`src/rtl/regfile_wb_arbiter_if.sv`:
```
// Register-file write-port bundle: WB writer, multicycle result
// handshake, ID issue/source fields, stall, rf write port, scoreboard.
interface regfile_wb_arbiter_if #(
   parameter int DW = 32,
   parameter int AW = 5
);
   logic                   wb_we;
   logic [AW-1:0]          wb_wn;
   logic [DW-1:0]          wb_d;
   logic                   mu_valid;
   logic [AW-1:0]          mu_wn;
   logic [DW-1:0]          mu_d;
   logic                   mu_ready;
   logic                   iss_valid;
   logic [AW-1:0]          iss_wn;
   logic [AW-1:0]          rs;
   logic [AW-1:0]          rt;
   logic                   stall;
   logic                   rf_we;
   logic [AW-1:0]          rf_wn;
   logic [DW-1:0]          rf_d;
   logic [(1<<AW)-1:0]     busy;

   modport master (
      output wb_we, wb_wn, wb_d,
      output mu_valid, mu_wn, mu_d,
      output iss_valid, iss_wn, rs, rt,
      input  mu_ready, stall,
      input  rf_we, rf_wn, rf_d, busy
   );

   modport slave (
      input  wb_we, wb_wn, wb_d,
      input  mu_valid, mu_wn, mu_d,
      input  iss_valid, iss_wn, rs, rt,
      output mu_ready, stall,
      output rf_we, rf_wn, rf_d, busy
   );
endinterface

```
`src/rtl/regfile_wb_arbiter.sv`:
```
// Write-port arbiter + busy scoreboard for the 32x32 register file.
// Ports: clk, rst (async, active-high), bus (slave side of the
// regfile_wb_arbiter_if: WB write, mu result handshake, ID issue and
// source fields in; stall, rf_we/rf_wn/rf_d, busy out).
module regfile_wb_arbiter #(
   parameter int DW = 32,
   parameter int AW = 5
) (
   input  logic                clk,
   input  logic                rst,
   regfile_wb_arbiter_if.slave bus
);
   localparam int NR = 1 << AW;

   logic [AW-1:0] q_wn [2];
   logic [DW-1:0] q_d  [2];
   logic          rd_ptr;
   logic          wr_ptr;
   logic [1:0]    count;

   logic [NR-1:0] busy_q;
   logic [NR-1:0] set_v;
   logic [NR-1:0] clr_v;

   logic          rf_we_q;
   logic [AW-1:0] rf_wn_q;
   logic [DW-1:0] rf_d_q;

   logic          wb_go;
   logic          ready;
   logic          push;
   logic          pop;
   logic [AW-1:0] head_wn;
   logic [DW-1:0] head_d;
   logic          stall_c;

   assign wb_go   = bus.wb_we && (bus.wb_wn != '0);
   assign head_wn = q_wn[rd_ptr];
   assign head_d  = q_d[rd_ptr];
   // Ready comes from the registered count only, so a pop in the
   // same cycle never frees a slot early.
   assign ready   = (count != 2'd2);
   assign push    = bus.mu_valid && ready;
   // WB has absolute priority; an entry for r0 still pops, silently.
   assign pop     = !wb_go && (count != 2'd0);

   always_comb begin
      stall_c = 1'b0;
      if (bus.rs != '0 && busy_q[bus.rs])
         stall_c = 1'b1;
      if (bus.rt != '0 && busy_q[bus.rt])
         stall_c = 1'b1;
      if (bus.iss_valid && busy_q[bus.iss_wn])
         stall_c = 1'b1;
   end

   always_comb begin
      set_v = '0;
      clr_v = '0;
      if (pop && head_wn != '0)
         clr_v[head_wn] = 1'b1;
      if (bus.iss_valid && !stall_c && bus.iss_wn != '0)
         set_v[bus.iss_wn] = 1'b1;
   end

   always_ff @(posedge clk or posedge rst) begin
      if (rst) begin
         rf_we_q <= 1'b0;
         rf_wn_q <= '0;
         rf_d_q  <= '0;
         count   <= 2'd0;
         rd_ptr  <= 1'b0;
         wr_ptr  <= 1'b0;
         busy_q  <= '0;
      end else begin
         // Set is OR-ed after clear so a same-cycle set wins.
         busy_q <= (busy_q & ~clr_v) | set_v;
         if (wb_go) begin
            rf_we_q <= 1'b1;
            rf_wn_q <= bus.wb_wn;
            rf_d_q  <= bus.wb_d;
         end else if (pop && head_wn != '0) begin
            rf_we_q <= 1'b1;
            rf_wn_q <= head_wn;
            rf_d_q  <= head_d;
         end else begin
            rf_we_q <= 1'b0;
         end
         if (push)
            wr_ptr <= ~wr_ptr;
         if (pop)
            rd_ptr <= ~rd_ptr;
         count <= count + {1'b0, push} - {1'b0, pop};
      end
   end

   // FIFO payload needs no reset: reset empties it through count.
   always_ff @(posedge clk) begin
      if (push) begin
         q_wn[wr_ptr] <= bus.mu_wn;
         q_d[wr_ptr]  <= bus.mu_d;
      end
   end

   assign bus.mu_ready = ready;
   assign bus.stall    = stall_c;
   assign bus.rf_we    = rf_we_q;
   assign bus.rf_wn    = rf_wn_q;
   assign bus.rf_d     = rf_d_q;
   assign bus.busy     = busy_q;
endmodule

```
`src/flat_wrapper.sv`:
```
// flat-port wrapper written by rule: the top's interface ports become plain ports
module regfile_wb_arbiter_flat 
#(
   parameter int DW = 32,
   parameter int AW = 5
)
  (clk, rst, bus_wb_we, bus_wb_wn, bus_wb_d, bus_mu_valid, bus_mu_wn, bus_mu_d, bus_iss_valid, bus_iss_wn, bus_rs, bus_rt, bus_mu_ready, bus_stall, bus_rf_we, bus_rf_wn, bus_rf_d, bus_busy);
  regfile_wb_arbiter_if #(.DW(DW), .AW(AW)) bus_i ();
  input  logic clk;
  input  logic rst;
  input wire logic [$bits(bus_i.wb_we)-1:0] bus_wb_we;
  input wire logic [$bits(bus_i.wb_wn)-1:0] bus_wb_wn;
  input wire logic [$bits(bus_i.wb_d)-1:0] bus_wb_d;
  input wire logic [$bits(bus_i.mu_valid)-1:0] bus_mu_valid;
  input wire logic [$bits(bus_i.mu_wn)-1:0] bus_mu_wn;
  input wire logic [$bits(bus_i.mu_d)-1:0] bus_mu_d;
  input wire logic [$bits(bus_i.iss_valid)-1:0] bus_iss_valid;
  input wire logic [$bits(bus_i.iss_wn)-1:0] bus_iss_wn;
  input wire logic [$bits(bus_i.rs)-1:0] bus_rs;
  input wire logic [$bits(bus_i.rt)-1:0] bus_rt;
  output wire logic [$bits(bus_i.mu_ready)-1:0] bus_mu_ready;
  output wire logic [$bits(bus_i.stall)-1:0] bus_stall;
  output wire logic [$bits(bus_i.rf_we)-1:0] bus_rf_we;
  output wire logic [$bits(bus_i.rf_wn)-1:0] bus_rf_wn;
  output wire logic [$bits(bus_i.rf_d)-1:0] bus_rf_d;
  output wire logic [$bits(bus_i.busy)-1:0] bus_busy;
  assign bus_i.wb_we = bus_wb_we;
  assign bus_i.wb_wn = bus_wb_wn;
  assign bus_i.wb_d = bus_wb_d;
  assign bus_i.mu_valid = bus_mu_valid;
  assign bus_i.mu_wn = bus_mu_wn;
  assign bus_i.mu_d = bus_mu_d;
  assign bus_i.iss_valid = bus_iss_valid;
  assign bus_i.iss_wn = bus_iss_wn;
  assign bus_i.rs = bus_rs;
  assign bus_i.rt = bus_rt;
  assign bus_mu_ready = bus_i.mu_ready;
  assign bus_stall = bus_i.stall;
  assign bus_rf_we = bus_i.rf_we;
  assign bus_rf_wn = bus_i.rf_wn;
  assign bus_rf_d = bus_i.rf_d;
  assign bus_busy = bus_i.busy;
  regfile_wb_arbiter #(.DW(DW), .AW(AW)) u_core (.clk(clk), .rst(rst), .bus(bus_i));
endmodule
```
`config.mk`:
```
export PLATFORM = asap7
export DESIGN_NAME = regfile_wb_arbiter_flat
export DESIGN_NICKNAME = d
export VERILOG_FILES = /design/src/rtl/regfile_wb_arbiter_if.sv /design/src/rtl/regfile_wb_arbiter.sv /design/src/flat_wrapper.sv
export SDC_FILE = /design/constraint.sdc
export NUM_CORES = 1
export LEC_CHECK = 0
export ABC_AREA = 1
export BUFFER_PORTS_ARGS = -buffer_cell BUFx2_ASAP7_75t_R
export CORE_ASPECT_RATIO = 0.75
export CORE_MARGIN = 2
export CORE_UTILIZATION = 28
export CORNER = BC
export CTS_BUF_LIST = BUFx2_ASAP7_75t_R BUFx4_ASAP7_75t_R BUFx8_ASAP7_75t_R
export DETAILED_ROUTE_END_ITERATION = 7
export PLACE_DENSITY = 0.45
export RECOVER_POWER = 100
export SYNTH_ARGS = -nofsm -noshare
export SYNTH_HDL_FRONTEND = slang
export SYNTH_SLANG_ARGS = --single-unit
```
`constraint.sdc`:
```
# times in ps, capacitances in fF
create_clock -name clk -period 270 [get_ports clk]
set_clock_uncertainty 20 [all_clocks]
set_input_delay 40.5 -clock clk [delete_from_list [all_inputs] [get_ports clk]]
set_output_delay 40.5 -clock clk [all_outputs]
set_load 1 [all_outputs]
```
## Yosys cells after proc, flatten, opt, wreduce, memory -nomap -nowiden

Memory sizes are Yosys's and may differ from the RTL's.
Cells that the tools add are included.

| storage, ports and cells | value |
|---|---|
| flip-flop bits (word level) | 74 |
| RAM bits | 74 |
| logic and storage cells | 66 |
| memories | 2 |
| bits of input ports | 94 |

| operators by class | value |
|---|---|
| magnitude comparators | 6 |
| equal/unequal tests | 1 |
| bitwise logic cells | 5 |
| mux-type cells | 23 |
| reduce and logical (&&, ||, !) cells | 20 |
| $add $sub $neg | 2 |

Memories:

| memory | words | bits a word | read ports | clocked after Yosys merged registers in | write ports | line | source |
|---|---|---|---|---|---|---|---|
| u_core.q_d | 2 | 32 | 1 | 0 | 1 | regfile_wb_arbiter.sv:16 | `logic [DW-1:0] q_d [2];` |
| u_core.q_wn | 2 | 5 | 1 | 0 | 1 | regfile_wb_arbiter.sv:15 | `logic [AW-1:0] q_wn [2];` |

Operators with widths:

| operator | count |
|---|---|
| 32-bit 2-to-1 mux | 4 |
| 32-bit bitwise AND | 1 |
| 32-bit NOT | 1 |
| 32-bit OR | 1 |
| 5-bit nonzero test | 5 |
| 5-bit by 6-bit < comparator with 1-bit output (second input constant) | 4 |
| 1-bit binary-select mux with 5-bit select | 3 |
| 1-bit 2-to-1 mux | 12 |
| 1-bit logical AND | 11 |
| 1-bit demux with 5-bit select | 2 |
| 5-bit by 1-bit >= comparator with 1-bit output (second input constant) | 2 |
| 5-bit 2-to-1 mux | 2 |
| 2-bit nonzero test | 2 |
| 2-bit by 1-bit adder with 2-bit output | 1 |
| 1-bit zero test | 2 |
| 2-bit inequality test (second input constant) | 1 |
| 1-bit NOT | 2 |
| 2-bit by 1-bit subtractor with 2-bit output | 1 |

## Longest topological paths before layout

Gate-level depths: netlist of the first run.

| depth | value |
|---|---|
| depth in word-level cells | 11 |
| depth in mapped cells | 13 |

## Worst setup path before layout of the first run

Ideal clock, no wire load.

| path | value |
|---|---|
| path type | reg2reg |
| start point | register u_core.rd_ptr |
| end point | register u_core.rf_d_q[21], in the netlist u_core.bus.rf_d[21] |
| period minus slack after synthesis | 245.7 ps |
| slack | 24.3 ps |
| stages on the path, launching flop included | 13 |
| setup time | 14.6 ps |
| path buffers | 3 |
| data arrival time | 211.1 ps |
| cell sequence | DFFASRHQNx1 -> BUFx6f -> INVx4 -> OR2x2 -> OA21x2 -> AND3x2 -> NAND2x1 -> NAND2x2 -> NAND2x2 -> BUFx6f -> BUFx6f -> NOR2x1 -> AO21x2 |

| between the ends | value |
|---|---|
| word-level cells in the longest chain between the ends | 4 |

Ends and longest elaborated chain:

| what | line | source |
|---|---|---|
| start, declared | regfile_wb_arbiter.sv:17 | `logic rd_ptr;` |
| start signal, assigned | regfile_wb_arbiter.sv:92 | `rd_ptr <= ~rd_ptr;` |
| memory read 2 x 5 bit | - |  |
| 5-bit nonzero test | regfile_wb_arbiter.sv:82 | `end else if (pop && head_wn != '0) begin` |
| 1-bit logical AND | regfile_wb_arbiter.sv:82 |  |
| 2-bit nonzero test (no source line) | - |  |
| end signal, assigned | regfile_wb_arbiter.sv:81 | `rf_d_q <= bus.wb_d;` |
| end, declared | regfile_wb_arbiter.sv:27 | `logic [DW-1:0] rf_d_q;` |

Several ways; a longest one is shown, not always the timed one. The select of a mux whose other input is x is not followed.
A chain may end at the register's enable or synchronous reset.

## Worst setup path after layout of the first run

| path | value |
|---|---|
| start point | register u_core.busy_q[15], in the netlist u_core.bus.busy[15] |
| end point | output port bus_stall |

| between the ends | value |
|---|---|
| word-level cells in the longest chain between the ends | 6 |

Ends and longest elaborated chain:

| what | line | source |
|---|---|---|
| start, declared | regfile_wb_arbiter.sv:21 | `logic [NR-1:0] busy_q;` |
| start signal, assigned | regfile_wb_arbiter.sv:77 | `busy_q <= (busy_q & ~clr_v) \| set_v;` |
| 1-bit binary-select mux with 5-bit select | regfile_wb_arbiter.sv:49 | `if (bus.rs != '0 && busy_q[bus.rs])` |
| 1-bit 2-to-1 mux (not written as such) | regfile_wb_arbiter.sv:49 |  |
| 1-bit logical AND | regfile_wb_arbiter.sv:49 |  |
| 1-bit 2-to-1 mux | regfile_wb_arbiter.sv:49 |  |
| 1-bit 2-to-1 mux | regfile_wb_arbiter.sv:51 | `if (bus.rt != '0 && busy_q[bus.rt])` |
| 1-bit 2-to-1 mux (*) | regfile_wb_arbiter.sv:53 | `if (bus.iss_valid && busy_q[bus.iss_wn])` |
| end, declared | flat_wrapper.sv:22 | `output wire logic [$bits(bus_i.stall)-1:0] bus_stall;` |

Mark *: on every way between the ends. The rest lies on a longest branch, timed or not. The select of a mux whose other input is x is not followed.

==> run_results.csv, run 1 <==
group,metric,value,unit
clocking,clk_pin_slew,14,ps
setup_path,required,210,ps
clocking,cts_buffers,17,
setup_path,crit_cells,10,
status,violations,"setup timing",
hold_path,hp-class,"input pin to flop",
setup_path,reg2reg_slack,3,ps
sta,finalMaxSlewViolations,0,
drt,wl_m2,1583,um
synth,syn_area,123.2,um^2
drt,wl_per_cell,2.300,um
global_routing,grt_max_degree,65,
setup_path,startpoint,"u_core.bus.busy[15]",
setup_path,r2r_start,"u_core.rd_ptr",
sta,final-setup-viol-count,1,
layout,final_area,156.3,um^2
setup_path,crit_type,"flop to output port",
power,p_leak,82.56,nW
clocking,cts-root-buf,"BUFx8",
placed_design,dp_hpwl,2652,um
die,dieWidth,28.22,um
clocking,clk_path_buf_depth,2,
clocking,cts_tree,"built",
sta,min_period,282.0,ps
sta,fin_crit_sh,104.4,%
setup_path,crit_top_cell,"NAND2x1",
drt,wirelength,3470,um
global_routing,grt_util_all_layers,6.589,%
synth,synthFlopType,"DFFHQNx1",
die,dieArea,625.4,um^2
die,dieHeight,22.16,um
setup_path,cp-start-kind,"flop",
global_routing,grt_pass1_vias,9109,
placed_design,numPortBuffers,164,
setup_path,slowest_stage,"DFFASRHQNx1",
die,core,430.1,um^2
synth,ys_ff_latch,147,
synth,netlist_instances,989,
sta,tightest_slew,204.9,ps
setup_path,r2r-end,"u_core.bus.rf_d[18]",
setup_path,slowest_delay,53,ps
power,total_power,4.915,mW
placed_design,place_ws,4.488,ps
layout,antennaDiodeCount,0,
synth,syn_avg_cell_area,0.1246,um^2
die,start_util,28.64,%
setup_path,cp_top_family,"flip-flops",
placed_design,dpl.cell_count,1353,
setup_path,cp_cell_sequence,"INVx1 > NAND2x1 > AOI21x1 > OAI21x1 > AOI21x1 > OAI21x1 > NAND2x1 > NOR2x1 > NAND2x1 > BUFx3",
synth,async_flop_share,49.66,%
setup_path,crit_path_end_kind,"output port",
sta,finalHoldViolations,0,
drt,antenna_left,0,
drt,dr.pass1.iters,4,
run,drv_cap,0,
sta,rsz0062_at_grt,"true",
layout,fin_nets,1458,
layout,post-route-util,36.33,%
drt,vias,9828,
drt,route.detailed.drc,0,
drt,routed_via_density,6.513,
power,power_density,31450,mW/mm^2
sta,worst_slack,-11.98,ps
layout,syn_to_final_growth,26.86,%
synth,yosysSeqAreaShare,39.98,%
power,worst_ir_drop_vdd,7.971,mV
placed_design,finalWeightedCongestion,0.5618,
sta,finalSetupTns,-11.98,ps
sta,slew_headroom,35.97,%
drt,drtIter0Drc,176,
sta,hold_slack,4.245,ps
setup_path,arrival,221,ps
die,io_pins,166,
drt,route.m3.wl,1497,um
layout,finalNonFillerCells,1509,
status,status,"finished, violations left",
clocking,clock-sinks,147,
placed_design,place_area,142.5,um^2
setup_path,path_buf_inv,2,
layout,drive_above_1_share,34.57,%
setup_path,reg2reg_depth,10,
layout,nFillCells,2240,
drt,wl_m4,219,um
die,rows,66,
sta,max_freq,3.546,GHz
synth,synth_warnings,1,
global_routing,grt_pass1_wl,5163,um
clocking,worstSkewPairLatency,49,ps
synth,yosysUniqueCellTypes,36,
setup_path,crit_path_end,"bus_stall",
setup_path,crit_path_max_fanout,4,
clocking,cts_max_level,4,
global_routing,grt_overflow,0,
[cell usage after synthesis, types with 4 or more instances]
library cell	instances	area (um^2)
BUFx4f	4	0.4666
AO21x1	155	13.56
AO22x1	6	0.7873
BUFx3	8	0.6998
AND2x2	14	1.225
DFFASRHQNx1	73	27.67
INVx1	134	5.861
OA211x2	32	3.732
AO21x2	20	2.041
OR2x2	4	0.3499
NAND2x1	106	9.273
OA21x2	8	0.8165
XOR2x2	4	0.6415
OAI21x1	77	8.981
DFFHQNx1	74	21.58
NOR2x1	156	13.65
BUFx6f	9	1.312
AND3x1	18	1.575
AOI22x1	4	0.5832
BUFx2	35	2.552
AOI21x1	21	2.449
[cells in the final DEF (no fill, tap or decap), types with 6 or more instances in the layout]
master	Yosys	layout
BUFx2	35	292
NOR2x1	156	155
AO21x1	155	155
INVx1	134	127
NAND2x1	106	106
OAI21x1	77	77
DFFHQNx1	74	74
DFFASRHQNx1	73	73
TIEHIx1	1	73
BUFx3	8	37
OA211x2	32	32
AOI21x1	21	21
AO21x2	20	20
AND3x1	18	18
BUFx8	0	18
AND2x2	14	14
INVx2	3	13
BUFx6f	9	10
OA21x2	8	8
AO22x1	6	6
[cell type report]
class | count | area [um^2] | share of cell area [%]
timing repair buffer | 339 | 25.98 | 16.63
sequential | 147 | 49.25 | 31.52
clock buffer | 18 | 3.149 | 2.015
multi-input combinational | 645 | 62.69 | 40.12
tap | 132 | 3.849 | 2.463
clock inverter | 14 | 1.706 | 1.092
inverter | 140 | 6.401 | 4.096
tie | 74 | 3.237 | 2.071
[state kept, by name, indices dropped and copies added, names as in the netlist]
signal	count
u_core.q_d	64
u_core.bus.rf_d	32
u_core.bus.busy	31
u_core.q_wn	10
u_core.bus.rf_wn	5
u_core.count	2
u_core.bus.rf_we	1
u_core.rd_ptr	1
u_core.wr_ptr	1
[logic make-up (layout without fill, tap and decap cells)]
family	count (synthesis)	after routing	share of synthesized area [%]
AOI/OAI and AO/OA	326	326	27.17
buffers and inverters	196	511	9.196
and+or+nand+nor	313	314	22.93
other	2	74	0.07101
xor gates and xnor gates	5	5	0.6510
DFF	147	147	39.98
[layer usage]
layer	track usage, %	up-vias
M1	-	3855
M2	16.14	5379
M3	12.11	451
M4	1.961	139
M5	1.951	4
M6	0	0
M7	0	-
[what timing repair did]
action	CTS	global route
hold buffers	108	0
pin swaps	4	7
endpoints found under the setup margin	1	31
setup buffers	6	6
resized for setup	3	18
endpoints found under the hold margin	119	0
cloned	0	4
[worst min-delay path, delay by kind of cell]
kind / cells / cell delay (ps)
simple gates: 1 / 13
xor+xnor: 1 / 17
buf+inv: 1 / 13
[power by group]
group	switching [mW]	leakage [nW]	internal [mW]
logic	1.22	58.9	1.18
clock network	0.360	3.71	0.335
registers	0.325	20.0	1.49
[worst min path at each step]
stage               depth (start not counted)                 from             endpoint
finish                                      3         bus_mu_valid      u_core.count[1]
global placement                            2   u_core.bus.busy[4]   u_core.bus.busy[4]
CTS                                         3         bus_mu_valid      u_core.count[1]
global route                                3         bus_mu_valid      u_core.count[1]
floorplan                                   1         bus_mu_d[28]    u_core.q_d[0][28]
detailed placement                          2  u_core.bus.busy[24]  u_core.bus.busy[24]
(Power assumes the default switching activity.)
==> run 2: changes to the inputs <==
--- a/config.mk
+++ b/config.mk
@@ -9,11 +9,13 @@
 export BUFFER_PORTS_ARGS = -buffer_cell BUFx2_ASAP7_75t_R
 export CORE_ASPECT_RATIO = 0.75
 export CORE_MARGIN = 2
-export CORE_UTILIZATION = 28
+export CORE_UTILIZATION = 45
 export CORNER = BC
 export CTS_BUF_LIST = BUFx2_ASAP7_75t_R BUFx4_ASAP7_75t_R BUFx8_ASAP7_75t_R
+export CTS_CLUSTER_DIAMETER = 25
 export DETAILED_ROUTE_END_ITERATION = 7
-export PLACE_DENSITY = 0.45
+export GPL_TIMING_DRIVEN = 0
+export PLACE_DENSITY = 0.66
 export RECOVER_POWER = 100
 export SYNTH_ARGS = -nofsm -noshare
 export SYNTH_HDL_FRONTEND = slang
==> run 2 against run 1 <==
Compared with the run above: the run still ends with setup timing unresolved; global-route usage up 3.4 points; design area is 4.0% higher; final cell count increased by 5.6%; via count increased by 9.9%; largest cell class unchanged; clock-buffer cell count up 6.
==> run_results.csv, run 2 (synthesis gave the netlist of run 1 again) <==
group,metric,value,unit
sta,finalMaxSlewViolations,0,
hold_path,hp-class,"input pin to flop",
layout,fin_nets,1570,
setup_path,r2r_start,"u_core.rd_ptr",
status,violations,"setup timing",
sta,slew_headroom,32.07,%
drt,vias,10800,
placed_design,finalWeightedCongestion,0.5960,
die,io_pins,166,
setup_path,reg2reg_depth,12,
global_routing,grt_overflow,0,
drt,antenna_left,0,
clocking,clk_path_buf_depth,2,
hold_path,holdPathEnd,"u_core.bus.busy[16]",
layout,final_cell_mix,"414 x BUFx2, 156 x NOR2x1, 155 x AO21x1",
power,p_leak,86.37,nW
global_routing,grt_util_all_layers,9.984,%
sta,tightest_slew,217.4,ps
clocking,clk_pin_slew,14,ps
drt,wl_per_cell,2.230,um
placed_design,dp_hpwl,2626,um
drt,routed_via_density,6.782,
layout,top_register,"u_core.q_d",
drt,dr.pass1.iters,4,
sta,rsz0062_at_grt,"true",
hold_path,holdPathStages,4,
sta,max_freq,3.396,GHz
clocking,clock-sinks,147,
placed_design,numPortBuffers,159,
layout,largest_reg_flops,64,
setup_path,arrival,234,ps
hold_path,hp-start,"bus_iss_wn[4]",
die,start_util,46.16,%
power,power_density,31280,mW/mm^2
setup_path,required,210,ps
layout,antennaDiodeCount,0,
clocking,cts_tree,"built",
sta,fin_crit_sh,109.1,%
power,worst_ir_drop_vdd,7.337,mV
layout,final_common_cell,"BUFx2",
layout,drive_above_1_share,38.89,%
sta,min_period,294.5,ps
clocking,cts_max_level,4,
global_routing,grt_max_degree,41,
setup_path,cp-start-kind,"flop",
die,dieWidth,23.10,um
die,dieArea,423.5,um^2
sta,worst_slack,-24.49,ps
sta,final-setup-viol-count,9,
die,rows,52,
clocking,worstSkewPairLatency,60,ps
setup_path,reg2reg_slack,-7,ps
setup_path,crit_path_max_fanout,5,
sta,finalHoldViolations,0,
run,drv_cap,0,
global_routing,grt_pass1_wl,5358,um
layout,nFillCells,1476,
global_routing,grt_pass1_vias,9778,
layout,syn_to_final_growth,31.96,%
clocking,cts-root-buf,"BUFx4",
die,dieHeight,18.33,um
setup_path,r2r-end,"u_core.bus.rf_d[9]",
setup_path,crit_type,"flop to output port",
drt,wirelength,3552,um
drt,drtIter0Drc,187,
setup_path,crit_path_end_kind,"output port",
die,core,266.9,um^2
drt,route.detailed.drc,0,
placed_design,place_ws,-11.48,ps
status,status,"finished, violations left",
layout,post-route-util,60.91,%
clocking,cts_buffers,17,
==> run 2: cell count changes in the layout (fill, tap and decap cells not counted), moves of 2 or more <==
cell          delta
INVx5            -2
BUFx8            +2
INVx4            -2
INVx6            -2
CKINVDCx6p67     -2
BUFx3            -5
INVx2            -4
BUFx4f           +5
INVx1            +7
BUFx2          +122
BUFx6f           -7
==> run 2: worst max-delay path, stage by stage (launching register included) <==
cell         delay (ps)
DFFASRHQNx1          56
AO21x1               24
OAI21x1              13
AOI21x1               9
NAND2x1              11
NAND2x1               9
NAND2x1              11
NOR2x1               13
NAND2x1              12
BUFx3                14
==> run 2: layer usage <==
metal  wire length, um  global-route usage [%]  up-vias  part of all wire, %
M7                   0                       0        -                    0
M6                   0                       0        0                    0
M5                 170                   3.167        4                  4.8
M4                 387                   3.400      151                   11
M3                1549                   18.14      769                   44
M2                1443                   24.34     5802                   41
M1                   -                       -     4078                    -
==> run 2: area by class of cell <==
cell class                      instances  area [um^2]  share of cell area, %
Clock buffer                           24        3.820                  2.350
Timing Repair Buffer                  397        29.34                  18.05
Sequential cell                       147        49.25                  30.30
Tap cell                              104        3.033                  1.866
Buffer                                 55        4.709                  2.897
Tie cell                               74        3.237                  1.991
Clock inverter                          8       0.4520                 0.2781
Inverter                              140        6.342                  3.902
Multi-Input combinational cell        644        62.37                  38.37
==> run 2: report_power, final <==
group	total [mW]	internal (mW)	switching (mW)	leakage, nW
combinational	2.60	1.29	1.30	62.9
sequential	1.81	1.49	0.322	20.0
clock	0.673	0.367	0.306	3.50
total	5.08	3.15	1.93	86.4
==> run 2: worst max-delay path by stage <==
| stage | end | start |
|---|---|---|
| after floorplan | u_core.bus.rf_d[21] | u_core.rd_ptr |
| after global placement | u_core.bus.rf_d[23] | bus_wb_wn[4] |
| after detailed placement | u_core.bus.rf_d[23] | bus_wb_wn[4] |
| after CTS | bus_stall | u_core.bus.busy[31] |
| after global routing | bus_stall | u_core.bus.busy[31] |
| final | bus_stall | u_core.bus.busy[31] |
==> run 2: timing repair <==
action / CTS / global route
resized for setup: 3 / 5
endpoints found under the hold margin: 145 / 7
setup buffers: 9 / 14
hold buffers: 207 / 6
pin swaps: 2 / 4
gates cloned: 0 / 1
endpoints found under the setup margin: 21 / 25
==> run 2: stage by stage <==
| step | std cells | total power [mW] | hold slack, ps | TNS, ps | cell area [um^2] |
|---|---|---|---|---|---|
| global route | 1593 | 5.259 | 0.5727 | -301.6 | 162.6 |
| floorplan | 1061 | 3.625 | 24.08 | 0 | 126.3 |
| finish | 1593 | 5.084 | 3.202 | -53.57 | 162.6 |
| CTS | 1573 | 5.023 | 0.3581 | -23.27 | 161.7 |
| detailed placement | 1325 | 4.143 | 26.58 | -164.7 | 141.3 |
| global placement | 1324 | 4.126 | 26.34 | -143.3 | 141.0 |
==> run 3: changes to the inputs <==
--- a/config.mk
+++ b/config.mk
@@ -8,7 +8,7 @@
 export ABC_AREA = 1
 export BUFFER_PORTS_ARGS = -buffer_cell BUFx2_ASAP7_75t_R
 export CORE_ASPECT_RATIO = 0.75
-export CORE_MARGIN = 2
+export CORE_MARGIN = 1.5
 export CORE_UTILIZATION = 45
 export CORNER = BC
 export CTS_BUF_LIST = BUFx2_ASAP7_75t_R BUFx4_ASAP7_75t_R BUFx8_ASAP7_75t_R
@@ -17,6 +17,7 @@
 export GPL_TIMING_DRIVEN = 0
 export PLACE_DENSITY = 0.66
 export RECOVER_POWER = 100
+export SKIP_LAST_GASP = 1
 export SYNTH_ARGS = -nofsm -noshare
 export SYNTH_HDL_FRONTEND = slang
 export SYNTH_SLANG_ARGS = --single-unit
==> run 3 against run 2 <==
Compared with the run above: the run still ends with setup timing unresolved; fmax rose by 2.1%; combinational power barely moved; sequential share of layout area barely moved; register-to-register slack improved by 4 ps; final cell count barely moved; critical endpoint unchanged; largest power group unchanged.
==> run_results.csv, run 3 (synthesis gave the netlist of run 1 again) <==
group,metric,value,unit
status,status,"finished, violations left",
status,violations,"setup timing",
power,worst_ir_drop_vdd,8.069,mV
die,io_pins,166,
clocking,clock-sinks,147,
clocking,clk_pin_slew,13,ps
setup_path,slowest_stage,"DFFASRHQNx1",
die,rows,52,
clocking,cts_max_level,4,
setup_path,r2r_start,"u_core.rd_ptr",
die,start_util,46.03,%
layout,final_common_cell,"BUFx2",
setup_path,crit_path_end_kind,"output port",
layout,antennaDiodeCount,0,
sta,finalHoldViolations,0,
setup_path,crit_type,"flop to output port",
sta,finalMaxSlewViolations,0,
clocking,cts_buffers,17,
drt,route.detailed.drc,0,
setup_path,required,210,ps
layout,largest_reg_flops,64,
sta,worst_slack,-18.39,ps
layout,post-route-util,60.79,%
setup_path,crit_top_cell,"NOR2x1",
setup_path,crit_path_end,"bus_stall",
clocking,worstSkewPairLatency,60,ps
layout,drive_above_1_share,39.52,%
setup_path,r2r-end,"u_core.bus.rf_d[23]",
setup_path,reg2reg_depth,11,
sta,tightest_slew,110.1,ps
layout,fin_nets,1569,
clocking,cts-root-buf,"BUFx4",
layout,final_cell_mix,"415 x BUFx2, 156 x NOR2x1, 155 x AO21x1",
clocking,cts_tree,"built",
drt,drtIter0Drc,135,
clocking,clk_path_buf_depth,2,
layout,syn_to_final_growth,32.08,%
sta,max_freq,3.468,GHz
run,drv_cap,0,
die,core,267.6,um^2
drt,wl_per_cell,2.158,um
setup_path,startpoint,"u_core.bus.busy[31]",
power,p_leak,86.64,nW
setup_path,cp_cell_sequence,"AND2x2 > AOI211x1 > NOR2x1 > NOR2x1 > OAI21x1 > NAND2x1 > NOR2x1 > NAND2x1 > BUFx3",
sta,rsz0062_at_grt,"true",
sta,fin_crit_sh,106.8,%
layout,register_area,49.25,um^2
hold_path,hp-class,"input pin to flop",
global_routing,grt_pass1_vias,9746,
drt,vias,10670,
sta,slew_headroom,65.59,%
layout,final_area,162.7,um^2
setup_path,arrival,228,ps
sta,finalSetupTns,-53.87,ps
placed_design,finalWeightedCongestion,0.5889,
setup_path,crit_path_max_fanout,4,
drt,dr.pass1.iters,4,
global_routing,grt_pass1_wl,5170,um
global_routing,grt_overflow,0,
global_routing,grt_max_degree,32,
layout,multi_input_area,62.43,um^2
sta,min_period,288.4,ps
placed_design,dp_hpwl,2536,um
layout,top_register,"u_core.q_d",
sta,final-setup-viol-count,19,
power,power_density,31070,mW/mm^2
hold_path,holdPathStages,4,
layout,nFillCells,1495,
drt,antenna_left,0,
drt,wirelength,3435,um
placed_design,numPortBuffers,159,
die,dieHeight,17.33,um
placed_design,place_area,141.6,um^2
drt,routed_via_density,6.700,
die,dieArea,383.0,um^2
die,dieWidth,22.10,um
global_routing,grt_util_all_layers,10.71,%
setup_path,cp-start-kind,"flop",
setup_path,slowest_delay,53,ps
setup_path,reg2reg_slack,-3,ps
==> run 3: power breakdown <==
part	internal, mW	leakage [nW]	switching, mW	total, mW
combinational	1.29	63.2	1.29	2.58
sequential	1.49	20.0	0.321	1.81
clock	0.346	3.47	0.319	0.665
==> run 3: worst min path at each step <==
| stage | start | endpoint | slack, ps |
|---|---|---|---|
| after detailed placement | u_core.bus.busy[24] | u_core.bus.busy[24] | 27 |
| after CTS | bus_mu_d[0] | u_core.q_d[0][0] | 0.01 |
| after floorplan | bus_mu_d[28] | u_core.q_d[0][28] | 24 |
| final | bus_wb_wn[0] | u_core.bus.rf_wn[0] | 2 |
| after global routing | bus_wb_wn[0] | u_core.bus.rf_wn[0] | 0.1 |
| after global placement | u_core.bus.busy[8] | u_core.bus.busy[8] | 27 |
==> run 3: per-stage QoR <==
stage	hold slack (ps)	worst slack (ps)	power, mW	instances
after floorplan	24.08	24.30	3.625	1061
after detailed placement	26.62	-9.480	4.130	1326
final	2.079	-18.39	5.056	1592
after CTS	0.01310	-20.48	5.013	1575
after global placement	26.58	-9.407	4.114	1324
after global routing	0.1086	-29.33	5.237	1592
==> run 3: critical path: cells and delay by family (launching register included) <==
kind,cells,cell delay [ps]
AO/OA/AOI/OAI,2,20
flip-flops,1,53
buffers and inverters,1,14
AND/OR/NAND/NOR,6,80
==> run 3: cell type report <==
| type | instances | area share (%) |
|---|---|---|
| plain buffers | 56 | 3.074 |
| tie cells | 74 | 1.989 |
| clock inverters | 10 | 0.4481 |
| inverters | 140 | 3.943 |
| flip-flops and latches | 147 | 30.27 |
| multi-input cells | 644 | 38.37 |
| clock buffers | 22 | 2.151 |
| well taps | 104 | 1.864 |
| repair buffers | 395 | 17.89 |
==> run 3: what timing repair did <==
item,4_1_cts,5_1_grt
pin swaps,7,11
hold endpoints to repair,130,7
resized for setup,13,7
hold buffers,207,6
setup endpoints to repair,20,28
setup buffers,10,10
gates cloned,0,1
==> run 3: layer usage <==
| metal | routed length [um] | GRT usage [%] | vias up | part of all wire (%) |
|---|---|---|---|---|
| M7 | 0 | 0 | - | 0 |
| M2 | 1429 | 27.98 | 5689 | 42 |
| M3 | 1478 | 18.64 | 749 | 43 |
| M5 | 152 | 3.298 | 0 | 4.4 |
| M4 | 374 | 2.960 | 153 | 11 |
| M1 | - | - | 4076 | - |
| M6 | 0 | 0 | 0 | 0 |
